`src/rtl/mips_state_dumper.sv`:
```
// Post-halt state dumper: streams a header, the register file, a memory window and a checksum
// trailer on a valid/ready word stream once the MIPS_32 core raises its halted flag.
module mips_state_dumper #(
    parameter int DATA_W  = 32,
    parameter int REG_CNT = 32,
    parameter int MEM_AW  = 10
) (
    input  logic              clk1,
    input  logic              rst,
    input  logic              halted,
    input  logic [MEM_AW-1:0] mem_base,
    input  logic [MEM_AW:0]   mem_cnt,
    output logic [4:0]        reg_rd_addr,
    input  logic [DATA_W-1:0] reg_rd_data,
    output logic              mem_rd_en,
    output logic [MEM_AW-1:0] mem_rd_addr,
    input  logic [DATA_W-1:0] mem_rd_data,
    output logic              out_valid,
    input  logic              out_ready,
    output logic [DATA_W-1:0] out_data,
    output logic [1:0]        out_tag,
    output logic              out_last,
    output logic              busy,
    output logic              done
);

    typedef enum logic [2:0] {
        IDLE,
        HDR,
        R_FETCH,
        R_PRES,
        M_FETCH,
        M_PRES,
        TRL,
        DONE
    } state_t;

    localparam logic [4:0]        LAST_REG = 5'(REG_CNT - 1);
    localparam logic [7:0]        REG_CNT8 = 8'(REG_CNT);
    localparam logic [MEM_AW:0]   CNT_ZERO = '0;
    localparam logic [MEM_AW:0]   CNT_ONE  = (MEM_AW + 1)'(1);
    localparam logic [MEM_AW-1:0] ADDR_ONE = MEM_AW'(1);

    state_t              state;
    logic                halted_q;
    logic [MEM_AW-1:0]   base_q;
    logic [MEM_AW:0]     cnt_q;
    logic [DATA_W-1:0]   checksum;

    logic xfer;
    logic trigger;

    assign xfer    = out_valid & out_ready;
    assign trigger = halted & ~halted_q;

    // cnt_q counts down the memory words still to be sent, so it also marks the last one.
    // Memory data arrives the cycle after the M_FETCH strobe, so M_PRES first captures it with
    // out_valid low and only then presents it.
    always_ff @(posedge clk1) begin
        if (rst) begin
            state       <= IDLE;
            halted_q    <= 1'b0;
            base_q      <= '0;
            cnt_q       <= '0;
            checksum    <= '0;
            reg_rd_addr <= '0;
            mem_rd_en   <= 1'b0;
            mem_rd_addr <= '0;
            out_valid   <= 1'b0;
            out_data    <= '0;
            out_tag     <= 2'd0;
            out_last    <= 1'b0;
            busy        <= 1'b0;
            done        <= 1'b0;
        end else begin
            halted_q <= halted;
            case (state)
                IDLE: begin
                    if (trigger) begin
                        base_q    <= mem_base;
                        cnt_q     <= mem_cnt;
                        checksum  <= '0;
                        out_data  <= DATA_W'({16'hD0D0, REG_CNT8, mem_cnt[7:0]});
                        out_tag   <= 2'd0;
                        out_last  <= 1'b0;
                        out_valid <= 1'b1;
                        busy      <= 1'b1;
                        done      <= 1'b0;
                        state     <= HDR;
                    end
                end
                HDR: begin
                    if (xfer) begin
                        out_valid   <= 1'b0;
                        reg_rd_addr <= '0;
                        state       <= R_FETCH;
                    end
                end
                R_FETCH: begin
                    out_data  <= reg_rd_data;
                    out_tag   <= 2'd1;
                    out_valid <= 1'b1;
                    checksum  <= checksum + reg_rd_data;
                    state     <= R_PRES;
                end
                R_PRES: begin
                    if (xfer) begin
                        if (reg_rd_addr != LAST_REG) begin
                            out_valid   <= 1'b0;
                            reg_rd_addr <= reg_rd_addr + 5'd1;
                            state       <= R_FETCH;
                        end else if (cnt_q == CNT_ZERO) begin
                            out_data  <= checksum;
                            out_tag   <= 2'd3;
                            out_last  <= 1'b1;
                            out_valid <= 1'b1;
                            state     <= TRL;
                        end else begin
                            out_valid   <= 1'b0;
                            mem_rd_addr <= base_q;
                            mem_rd_en   <= 1'b1;
                            state       <= M_FETCH;
                        end
                    end
                end
                M_FETCH: begin
                    mem_rd_en <= 1'b0;
                    state     <= M_PRES;
                end
                M_PRES: begin
                    if (!out_valid) begin
                        out_data  <= mem_rd_data;
                        out_tag   <= 2'd2;
                        out_valid <= 1'b1;
                        checksum  <= checksum + mem_rd_data;
                    end else if (out_ready) begin
                        cnt_q <= cnt_q - CNT_ONE;
                        if (cnt_q == CNT_ONE) begin
                            out_data <= checksum;
                            out_tag  <= 2'd3;
                            out_last <= 1'b1;
                            state    <= TRL;
                        end else begin
                            out_valid   <= 1'b0;
                            mem_rd_addr <= mem_rd_addr + ADDR_ONE;
                            mem_rd_en   <= 1'b1;
                            state       <= M_FETCH;
                        end
                    end
                end
                TRL: begin
                    if (xfer) begin
                        out_valid <= 1'b0;
                        out_last  <= 1'b0;
                        busy      <= 1'b0;
                        done      <= 1'b1;
                        state     <= DONE;
                    end
                end
                DONE: begin
                    if (!halted) begin
                        done  <= 1'b0;
                        state <= IDLE;
                    end
                end
                default: state <= IDLE;
            endcase
        end
    end

endmodule

```
`config.mk`:
```
export PLATFORM = ihp-sg13g2
export DESIGN_NAME = mips_state_dumper
export DESIGN_NICKNAME = d
export VERILOG_FILES = /design/src/rtl/mips_state_dumper.sv
export SDC_FILE = /design/constraint.sdc
export NUM_CORES = 1
export LEC_CHECK = 0
export ABC_AREA = 1
export BUFFER_PORTS_ARGS = -buffer_cell sg13g2_buf_4
export CAP_MARGIN = 20
export CORE_MARGIN = 20
export CORE_UTILIZATION = 23
export CTS_CLUSTER_DIAMETER = 100
export DETAILED_ROUTE_END_ITERATION = 10
export PLACE_DENSITY_LB_ADDON = 0.15
export SLEW_MARGIN = 20
export SYNTH_ARGS = -nofsm -noshare
export SYNTH_HDL_FRONTEND = slang
export SYNTH_SLANG_ARGS = --single-unit
```
`constraint.sdc`:
```
create_clock -name clk1 -period 2.6 [get_ports clk1]
set_input_delay 0.13 -clock clk1 [delete_from_list [all_inputs] [get_ports clk1]]
set_output_delay 0.13 -clock clk1 [all_outputs]
set_load 0.02 [all_outputs]
```
==> run summary, run 1 <==
final cell count without fillers = 1478
diode count = 0
total number of yosys warnings = 1
remaining global-route overflow = 0
Placeable Area = 0.0578 mm^2
Clk Latency, worst-skew pair = 0.31 ns
worst voltage drop across the vdd grid = 0.00447 V
dominant cells by area after synthesis = dfrbpq_1 (40%), a21oi_1 (11%), o21ai_1 (7.6%)
Inserted Clock Buffers = 17
highest attainable clock frequency = 338 MHz
crit end category = flop
# DRC = 0
average via count per standard cell = 5.41
worst slack at placement = -0.180 ns
Die Span Y = 283 um
Die ar. = 0.0803 mm^2
Avg Inst Size Synth = 13.0 um^2
count of clock tree sinks = 111
family with the most delay on the worst path = buffers and inverters
number of distinct standard cells referenced by the synthesized netlist = 32
standard cell with the maximum stage delay on the critical path = dfrbpq_1
arrival time at the worst endpoint = 3.14 ns
Critical Path Start Type = flop
number of ports placed on the die boundary = 143
cell at the root of the clock tree = buf_8
post-detailed-routing wire length = 38.4 mm
synthesized netlist cell count = 1050
post-synthesis to final-layout area growth = 35.9%
reported leakage power = 2530 nW
total negative slack = -2.07 ns
PortBufs = 142
buffer depth of the longest clock path = 2
pin count of the biggest net entering global routing = 17
global-route wire length before repair = 56.6 mm
H-tree depth = 4
WP buf/inv = 32
Most used DFF post-synth = dfrbpq_1
share of layout cells above drive strength 1 = 15.4%
type of the worst setup path = reg -> reg
violations in the final reports = max-fanout violations, negative setup slack
wire length per cell after detailed routing = 26.0 um
total number of vias = 7998
max-cap viol count = 0
weighted congestion at the end of routability-driven global placement = 0.531
path class of the lowest-slack min-delay path = in -> reg
most common cell in the synthesized netlist = a21oi_1
critical path peak fanout = 3
router iterations before antenna repair = 4
number of global-route vias before repair = 8311
transition at the pin with the smallest max-transition slack = 0.322 ns
top cell types by occurrence after synthesis = a21oi_1 (161), nand2_1 (137), nor2_1 (122)
fin. max-slew vios = 0
max-fanout violation count = 1
outcome = finished, violations left
worst-case headroom to the max-slew limit = 87.1%
number of register bits inferred by synthesis = 111
area share of the largest cell type after synthesis = 39.9%
number of filler instances in the final layout = 3970
P per Cell Area = 331 mW/mm^2
part of the cycle the worst path needs = 114%
total length of routed Metal4 wires = 1.58 mm
post-route Metal2 wirelength = 18.5 mm
clock tree skew after final layout = 0.00650 ns
Starting Density = 23.5%
post-layout min period = 2.96 ns
sequential cell area fraction in the yosys report = 39.9%
total length of routed Metal3 wires = 18.3 mm
largest stage delay on the critical path = 0.18 ns
post-route ant nets = 0
cell area after technology mapping = 0.0136 mm^2
initial antenna violation count = 0
cell total after placement = 1385
cell repeated most along the worst path = buf_1
final hold violation count = 0
final number of setup-violating endpoints = 12
final net count = 1568
num rows = 63
Global Route Usage Sum = 6.22%
uppermost signal routing layer after detailed routing = Metal5
RSZ-0062 raised after global routing = yes
Well-Tap Cells = 0
number of DRC violations after detailed-routing iteration 0 = 267
CTS tree = built
final worst-path setup slack = -0.358 ns
Die Width = 283 um
Final Core Density = 32.0%
DP Wirelength = 31.0 mm
data required time of the worst path = 2.78 ns
Clock Pin Slew Worst Setup and Hold Paths = 0.03 ns
largest area contributor in the synthesized netlist = dfrbpq_1
-- area by class of cell --
| type | instances | area [um^2] | share of cell area, % |
|---|---|---|---|
| Clock inverter | 1 | 5.44 | 0.0294 |
| Clock buffer | 17 | 749 | 4.05 |
| Inverter | 114 | 650 | 3.51 |
| Timing Repair Buffer | 355 | 3780 | 20.4 |
| Sequential cell | 111 | 5440 | 29.4 |
| Tie cell | 111 | 806 | 4.36 |
| Multi-Input combinational cell | 769 | 7070 | 38.2 |
-- worst register-to-register path: cells and delay by family, from the launching register on --
family | cells | stage delay [ns]
buffers and inverters | 32 | 2.26
AOI/OAI and AO/OA | 3 | 0.19
DFF | 1 | 0.18
xor gates and xnor gates | 1 | 0.12
and+or+nand+nor | 2 | 0.07
-- layer usage --
layer / GRT usage (%) / vias up
Metal1: - / 4321
Metal2: 13.9 / 3488
Metal3: 11.1 / 187
Metal5: 0 / -
Metal4: 0.230 / 2
-- stage by stage --
step / hold slack, ns / power, W / instance area [um^2]
3_5_place_dp: 0.288 / 0.00467 / 17000
2_1_floorplan: 0.222 / 0.00391 / 14400
3_3_place_gp: 0.282 / 0.00467 / 17000
6_report: 0.0337 / 0.00612 / 18500
5_1_grt: 0.00130 / 0.00647 / 18500
4_1_cts: 0.00214 / 0.00617 / 18200
-- cells by family after synthesis --
kind of cell | after synthesis | share of synthesized area, %
AND/OR/NAND/NOR | 418 | 25.2
AO/OA/AOI/OAI | 323 | 23.2
flip-flops | 111 | 39.9
XOR/XNOR | 21 | 2.24
buffers and inverters | 169 | 8.48
multiplexers | 7 | 0.933
other | 1 | 0.0533
-- where the power goes --
group / total (W) / internal [W] / switching, W
combinational: 0.00174 / 0.000716 / 0.00102
sequential: 0.00294 / 0.00279 / 0.000151
clock: 0.00145 / 0.000924 / 0.000524
-- flip-flops by register name, summed over array words and instances, names as in the netlist --
name,cells
cnt_q,11
out_data,32
base_q,10
halted_q,1
out_valid,1
out_last,1
mem_rd_en,1
checksum,32
mem_rd_addr,10
state,3
done,1
busy,1
out_tag,2
reg_rd_addr,5
-- cell usage in the layout, fill, tap and decap left out, drive strengths merged --
cell / count
a21o: 9
a21oi: 162
a221oi: 32
a22oi: 6
and2: 5
and3: 1
buf: 364
dfrbpq: 111
dlygate4sd3: 8
inv: 115
mux2: 7
nand2: 170
nand2b: 31
nand3: 32
nand3b: 5
nor2: 122
nor2b: 32
nor3: 13
nor4: 5
o21ai: 114
or2: 1
or4: 1
tiehi: 111
xnor2: 17
xor2: 4
-- what timing repair did --
action                                  CTS  global route
endpoints found under the hold margin     7             0
endpoints found under the setup margin    9            15
setup buffers                            41            35
gates resized for setup                   4            19
pin swaps                                 2             4
hold buffers                              8             0
-- worst paths after layout --
kind / from / endpoint / cells after the start / slack, ns
setup reg to reg: state[1] / checksum[2] / 38 / -0.36
hold / removal: reg_rd_data[6] / out_data[6] / 3 / 0.03
setup / recovery: state[1] / checksum[2] / 38 / -0.36
hold reg to reg: base_q[6] / base_q[6] / 2 / 0.29
(Power assumes the default switching activity.)
==> run 2: changes to the inputs <==
--- a/config.mk
+++ b/config.mk
@@ -8,11 +8,14 @@
 export ABC_AREA = 1
 export BUFFER_PORTS_ARGS = -buffer_cell sg13g2_buf_4
 export CAP_MARGIN = 20
+export CELL_PAD_IN_SITES_DETAIL_PLACEMENT = 0
+export CELL_PAD_IN_SITES_GLOBAL_PLACEMENT = 1
 export CORE_MARGIN = 20
 export CORE_UTILIZATION = 23
 export CTS_CLUSTER_DIAMETER = 100
 export DETAILED_ROUTE_END_ITERATION = 10
 export PLACE_DENSITY_LB_ADDON = 0.15
+export SKIP_CTS_REPAIR_TIMING = 1
 export SLEW_MARGIN = 20
 export SYNTH_ARGS = -nofsm -noshare
 export SYNTH_HDL_FRONTEND = slang
==> run 2 against run 1 <==
The run still ends with max-fanout violations, negative setup slack unresolved. Highest routed layer is now Metal4. Global-route usage is 0.14 points higher. Critical path type unchanged. Via count shrank 2.8%. Flip-flop and latch count unchanged. Combinational power barely moved. Die area is the same. Sequential power about the same. Maximum frequency is 12% higher. Final area fell by 0.17%. Largest power group unchanged. Worst setup slack improved by 0.31 ns. Non-clock buffer count is 7 lower. First-iteration DRC count up 7.9%. Power is 0.81% higher.
==> run summary, run 2 (synthesis results as in run 1) <==
post-synthesis to final-layout area growth = 35.6%
cell total after placement = 1433 (+3.5%)
Well-Tap Cells = 0 (unchanged)
Clock Pin Slew Worst Setup and Hold Paths = 0.03 ns (about the same)
final net count = 1561 (-0.45%)
DP Wirelength = 31.8 mm (+2.6%)
share of layout cells above drive strength 1 = 15.4% (about the same)
router iterations before antenna repair = 4 (unchanged)
reported leakage power = 2540 nW (+0.25%)
post-layout min period = 2.65 ns (-0.312 ns)
initial antenna violation count = 0 (unchanged)
max-cap viol count = 0 (unchanged)
sequential share of power = 47.4% (-0.6 points)
CP startpoint = state[1]
post-detailed-routing wire length = 38.5 mm (+0.11%)
cell repeated most along the worst path = nand2_2
worst flop-to-flop path startpoint = state[1]
total negative slack = -0.113 ns (+1.95 ns)
CTS tree = built
Placeable Area = 0.0578 mm^2 (unchanged)
max-fanout violation count = 1 (unchanged)
count of clock tree sinks = 111 (unchanged)
number of global-route vias before repair = 8249 (-0.75%)
overall power = 0.00617 W (+0.81%)
Critical Path Start Type = flop
reg2reg path depth = 35 (-7.9%)
share of power burned in combinational logic = 28.6% (+0.3 points)
Starting Density = 23.5% (unchanged)
remaining global-route overflow = 0 (unchanged)
number of filler instances in the final layout = 3986 (+0.40%)
final number of setup-violating endpoints = 4 (-8)
pin count of the biggest net entering global routing = 17 (unchanged)
registers with the most flip-flops = checksum (32), out_data (32), cnt_q (11)
data required time of the worst path = 2.77 ns (about the same)
highest attainable clock frequency = 378 MHz (+12%)
switching part of the total power = 27.8% (+0.15 points)
cell at the root of the clock tree = buf_8
standard cell with the maximum stage delay on the critical path = dfrbpq_2
largest stage delay on the critical path = 0.19 ns (about the same)
RSZ-0062 raised after global routing = yes
worst voltage drop across the vdd grid = 0.0187 V (+320%)
number of DRC violations after detailed-routing iteration 0 = 288 (+7.9%)
Die Span Y = 283 um (unchanged)
weighted congestion at the end of routability-driven global placement = 0.519 (-2.3%)
final worst-path setup slack = -0.0457 ns (+0.312 ns)
diode count = 0 (unchanged)
post-route ant nets = 0 (unchanged)
R2R Path End = checksum[31]
commonest cells after routing, fill and taps aside = buf_1 (171), a21oi_1 (161), buf_4 (145)
cell-internal power = 0.00445 W (+0.61%)
part of the cycle the worst path needs = 102% (-12 points)
total number of vias = 7778 (-2.8%)
global-route wire length before repair = 57.8 mm (+2.1%)
P per Cell Area = 334 mW/mm^2 (+0.98%)
most common cell after layout, fill and taps aside = buf_1
Die Width = 283 um (unchanged)
transition at the pin with the smallest max-transition slack = 0.350 ns (+0.0275 ns)
clock tree skew after final layout = 0.0219 ns (+0.0154 ns)
Clk Latency, worst-skew pair = 0.32 ns (about the same)
buffer depth of the longest clock path = 2 (unchanged)
clock share of power = 24.0% (+0.3 points)
critical path peak fanout = 6 (+3)
worst setup path endpoint = checksum[31]
# DRC = 0 (unchanged)
outcome = finished, violations left
num rows = 63 (unchanged)
Global Route Usage Sum = 6.36% (+0.14 points)
average via count per standard cell = 5.29 (-2.3%)
area of all placed cells without fillers = 0.0185 mm^2 (-0.17%)
Final Core Density = 31.9% (-0.053 points)
violations in the final reports = max-fanout violations, negative setup slack
path class of the lowest-slack min-delay path = in -> reg
worst-case headroom to the max-slew limit = 86.0% (-1.1 points)
final cell count without fillers = 1471 (-0.47%)
number of ports placed on the die boundary = 143 (unchanged)
PortBufs = 142 (unchanged)
H-tree depth = 4 (unchanged)
Die ar. = 0.0803 mm^2 (unchanged)
switching component of the power = 0.00172 W (+1.3%)
fin. max-slew vios = 0 (unchanged)
final hold violation count = 0 (unchanged)
flop2flop setup slack = -0.05 ns (+0.31 ns)
arrival time at the worst endpoint = 2.82 ns (-0.32 ns)
Inserted Clock Buffers = 17 (unchanged)
type of the worst setup path = reg -> reg
crit end category = flop
wire length per cell after detailed routing = 26.1 um (+0.59%)
Area after DPL = 0.0174 mm^2 (+2.1%)
## run 2: worst min-delay path by stage
stage                              start             end  slack (ns)  cells past startpoint
after floorplan                   halted        halted_q        0.22                      2
after global placement         base_q[7]       base_q[7]        0.29                      2
after detailed placement       base_q[5]       base_q[5]        0.29                      2
after CTS                            rst  reg_rd_addr[2]       -0.05                      2
after global routing      reg_rd_data[3]     out_data[3]       0.003                      3
final                     reg_rd_data[3]     out_data[3]        0.04                      3
## run 2: routing by layer
| layer | wire [um] | track usage, % | part of all wire (%) | up-vias |
|---|---|---|---|---|
| Metal1 | - | - | - | 4316 |
| Metal2 | 19000 | 14.1 | 49 | 3397 |
| Metal3 | 18900 | 11.6 | 49 | 65 |
| Metal4 | 513 | 0 | 1.3 | 0 |
| Metal5 | 0 | 0 | 0 | - |
## run 2: power by group through the flow
stage | clock network, W | registers (W) | logic (W)
floorplan | 0 | 0.00302 | 0.000893
global placement | 0 | 0.00296 | 0.00178
detailed placement | 0 | 0.00296 | 0.00177
CTS | 0.00154 | 0.00293 | 0.00178
global route | 0.00160 | 0.00296 | 0.00200
finish | 0.00148 | 0.00292 | 0.00177
## run 2: critical path: cells and delay by family, from the launching register on
family	cells	cell delay [ns]
AO/OA/AOI/OAI	2	0.22
buffers and inverters	3	0.21
flip-flops	1	0.19
AND/OR/NAND/NOR	30	1.87
## run 2: stage by stage
step / hold WS, ns / setup slack [ns]
floorplan: 0.222 / 0.0717
global placement: 0.286 / -0.0794
detailed placement: 0.292 / -0.139
CTS: -0.0483 / -0.176
global route: 0.00323 / -0.406
finish: 0.0438 / -0.0457
## run 2: cell type report
type | instances | area [um^2] | area share (%)
multi-input combinational | 769 | 7040 | 38.1
sequential | 111 | 5440 | 29.5
timing repair buffer | 348 | 3770 | 20.4
tie | 111 | 806 | 4.36
clock buffer | 17 | 749 | 4.06
inverter | 114 | 650 | 3.52
clock inverter | 1 | 5.44 | 0.0295
==> run 3: changes to the inputs <==
--- a/config.mk
+++ b/config.mk
@@ -10,12 +10,13 @@
 export CAP_MARGIN = 20
 export CELL_PAD_IN_SITES_DETAIL_PLACEMENT = 0
 export CELL_PAD_IN_SITES_GLOBAL_PLACEMENT = 1
-export CORE_MARGIN = 20
+export CORE_MARGIN = 25
 export CORE_UTILIZATION = 23
 export CTS_CLUSTER_DIAMETER = 100
 export DETAILED_ROUTE_END_ITERATION = 10
 export PLACE_DENSITY_LB_ADDON = 0.15
 export SKIP_CTS_REPAIR_TIMING = 1
+export SKIP_LAST_GASP = 1
 export SLEW_MARGIN = 20
 export SYNTH_ARGS = -nofsm -noshare
 export SYNTH_HDL_FRONTEND = slang
==> run 3 against run 2 <==
The run still ends with max-fanout violations, negative setup slack unresolved. Final cell count hardly changed. Via count increased by 0.21%. Register-to-register slack hardly changed. First-iteration DRC count up 4.5%. Global-route usage down 0.33 points. Clock skew fell by 0.015 ns. Worst setup slack got worse by 0.0074 ns. Wire length up 2.2%. Clock power about the same. Final area is 0.13% lower. Largest power group unchanged.
==> run summary, run 3 (synthesis results as in run 1) <==
Inserted Clock Buffers = 17 (unchanged)
outcome = finished, violations left
transition at the pin with the smallest max-transition slack = 0.397 ns (+0.0475 ns)
total number of vias = 7794 (+0.21%)
arrival time at the worst endpoint = 2.83 ns (about the same)
Starting Density = 23.6% (+0.047 points)
remaining global-route overflow = 0 (unchanged)
switching part of the total power = 28.2% (+0.39 points)
P per Cell Area = 336 mW/mm^2 (+0.54%)
max-fanout violation count = 1 (unchanged)
violations in the final reports = max-fanout violations, negative setup slack
largest stage delay on the critical path = 0.24 ns (+0.05 ns)
Global Route Usage Sum = 6.04% (-0.33 points)
end of the worst hold path = base_q[5]
R2R Path End = checksum[31]
hold path cells = 3 (unchanged)
CTS tree = built
cell at the root of the clock tree = buf_8
worst-case headroom to the max-slew limit = 84.2% (-1.9 points)
initial antenna violation count = 0 (unchanged)
part of the cycle the worst path needs = 102% (+0.29 points)
final hold violation count = 0 (unchanged)
global-route wire length before repair = 58.1 mm (+0.56%)
standard cell with the maximum stage delay on the critical path = dfrbpq_2
crit end category = flop
num rows = 63 (unchanged)
Area after DPL = 0.0175 mm^2 (+0.56%)
# DRC = 0 (unchanged)
total negative slack = -0.132 ns (-0.0193 ns)
max-cap viol count = 0 (unchanged)
overall power = 0.00620 W (+0.41%)
registers with the most flip-flops = checksum (32), out_data (32), cnt_q (11)
Well-Tap Cells = 0 (unchanged)
Placeable Area = 0.0577 mm^2 (-0.20%)
cell repeated most along the worst path = nand2_2
average via count per standard cell = 5.29 (+0.14%)
Clock Pin Slew Worst Setup and Hold Paths = 0.03 ns (about the same)
type of the worst setup path = reg -> reg
number of ports placed on the die boundary = 143 (unchanged)
Clk Latency, worst-skew pair = 0.31 ns (about the same)
post-layout min period = 2.65 ns (+0.00745 ns)
Worst Hold Launch = mem_base[5]
worst voltage drop across the vdd grid = 0.00651 V (-65%)
post-route ant nets = 0 (unchanged)
reg2reg path depth = 34 (-2.9%)
weighted congestion at the end of routability-driven global placement = 0.517 (-0.37%)
number of DRC violations after detailed-routing iteration 0 = 301 (+4.5%)
path class of the lowest-slack min-delay path = in -> reg
most common cell after layout, fill and taps aside = buf_1
number of global-route vias before repair = 8264 (+0.18%)
H-tree depth = 4 (unchanged)
cell-internal power = 0.00445 W (-0.13%)
DP Wirelength = 32.5 mm (+2.0%)
PortBufs = 142 (unchanged)
count of clock tree sinks = 111 (unchanged)
RSZ-0062 raised after global routing = yes
clock share of power = 24.2% (+0.2 points)
final number of setup-violating endpoints = 3 (-1)
router iterations before antenna repair = 4 (unchanged)
fin. max-slew vios = 0 (unchanged)
Metal3 Track Usage GR = 10.9% (-0.65 points)
buffer depth of the longest clock path = 2 (unchanged)
post-synthesis to final-layout area growth = 35.5%
Metal2 routing resource usage after global routing = 13.4% (-0.66 points)
Die Width = 293 um (+3.5%)
final worst-path setup slack = -0.0531 ns (-0.00745 ns)
data required time of the worst path = 2.78 ns (about the same)
reported leakage power = 2520 nW (-0.72%)
Die Span Y = 293 um (+3.5%)
highest attainable clock frequency = 377 MHz (-0.28%)
flop2flop setup slack = -0.05 ns (about the same)
Metal4 track demand over resource in global routing = 0% (unchanged)
pin count of the biggest net entering global routing = 17 (unchanged)
diode count = 0 (unchanged)
final net count = 1562 (+0.064%)
busiest metal layer after global routing = Metal2
wire length per cell after detailed routing = 26.7 um (+2.1%)
switching component of the power = 0.00175 W (+1.8%)
critical path peak fanout = 6 (unchanged)
post-detailed-routing wire length = 39.3 mm (+2.2%)
area of all placed cells without fillers = 0.0184 mm^2 (-0.13%)
sequential share of power = 47.4% (about the same)
Critical Path Start Type = flop
share of layout cells above drive strength 1 = 15.2% (-0.21 points)
clock tree skew after final layout = 0.00684 ns (-0.0151 ns)
worst flop-to-flop path startpoint = state[1]
share of power burned in combinational logic = 28.4% (-0.2 points)
commonest cells after routing, fill and taps aside = buf_1 (182), a21oi_1 (160), buf_4 (144)
number of filler instances in the final layout = 4017 (+0.78%)
Die ar. = 0.0860 mm^2 (+7.2%)
-- run 3: cell types whose count changed in the layout (fill, tap and decap cells not counted), sizes merged --
cell,before,now
buf,352,359
dlygate4sd3,13,7
-- run 3: through the flow --
| step | util [%] | hold slack, ns | setup WS (ns) | cells |
|---|---|---|---|---|
| floorplan | - | 0.222 | 0.0717 | 1160 |
| global placement | 30.3 | 0.276 | -0.103 | 1442 |
| detailed placement | 30.3 | 0.277 | -0.138 | 1442 |
| CTS | 31.6 | -0.0729 | -0.184 | 1460 |
| global route | 31.9 | 0.0120 | -0.369 | 1472 |
| finish | 31.9 | 0.0314 | -0.0531 | 1472 |
-- run 3: area by class of cell --
type | count | area, um^2 | share of cell area, %
clock inverters | 1 | 5.44 | 0.0295
repair buffers | 349 | 3740 | 20.3
multi-input cells | 769 | 7050 | 38.2
flip-flops and latches | 111 | 5440 | 29.5
clock buffers | 17 | 749 | 4.06
inverters | 114 | 650 | 3.52
tie cells | 111 | 806 | 4.37
-- run 3: how the worst max path moves through the flow --
stage | slack [ns] | cells after the start | to | from
after floorplan | 0.07 | 35 | checksum[31] | state[1]
after global placement | -0.10 | 35 | checksum[31] | state[1]
after detailed placement | -0.14 | 34 | checksum[31] | state[1]
after CTS | -0.18 | 34 | checksum[31] | state[1]
after global routing | -0.37 | 34 | checksum[31] | state[1]
final | -0.05 | 34 | checksum[31] | state[1]
-- run 3: power by group through the flow --
stage	Sequential (W)	Combinational, W	Clock, W
floorplan	0.00302	0.000893	0
global placement	0.00296	0.00179	0
detailed placement	0.00297	0.00179	0
CTS	0.00294	0.00179	0.00155
global route	0.00297	0.00200	0.00161
finish	0.00294	0.00176	0.00150
-- run 3: worst max-delay path, delay by kind of cell, from the launching register on --
kind / cells / cell delay [ns]
AND/OR/NAND/NOR: 30 / 1.92
flip-flops: 1 / 0.24
AO/OA/AOI/OAI: 2 / 0.22
buffers and inverters: 2 / 0.14
-- run 3: layer usage --
metal	vias up	wire length [um]
Metal1	4325	-
Metal2	3426	19700
Metal3	43	19400
Metal4	0	235
Metal5	-	0
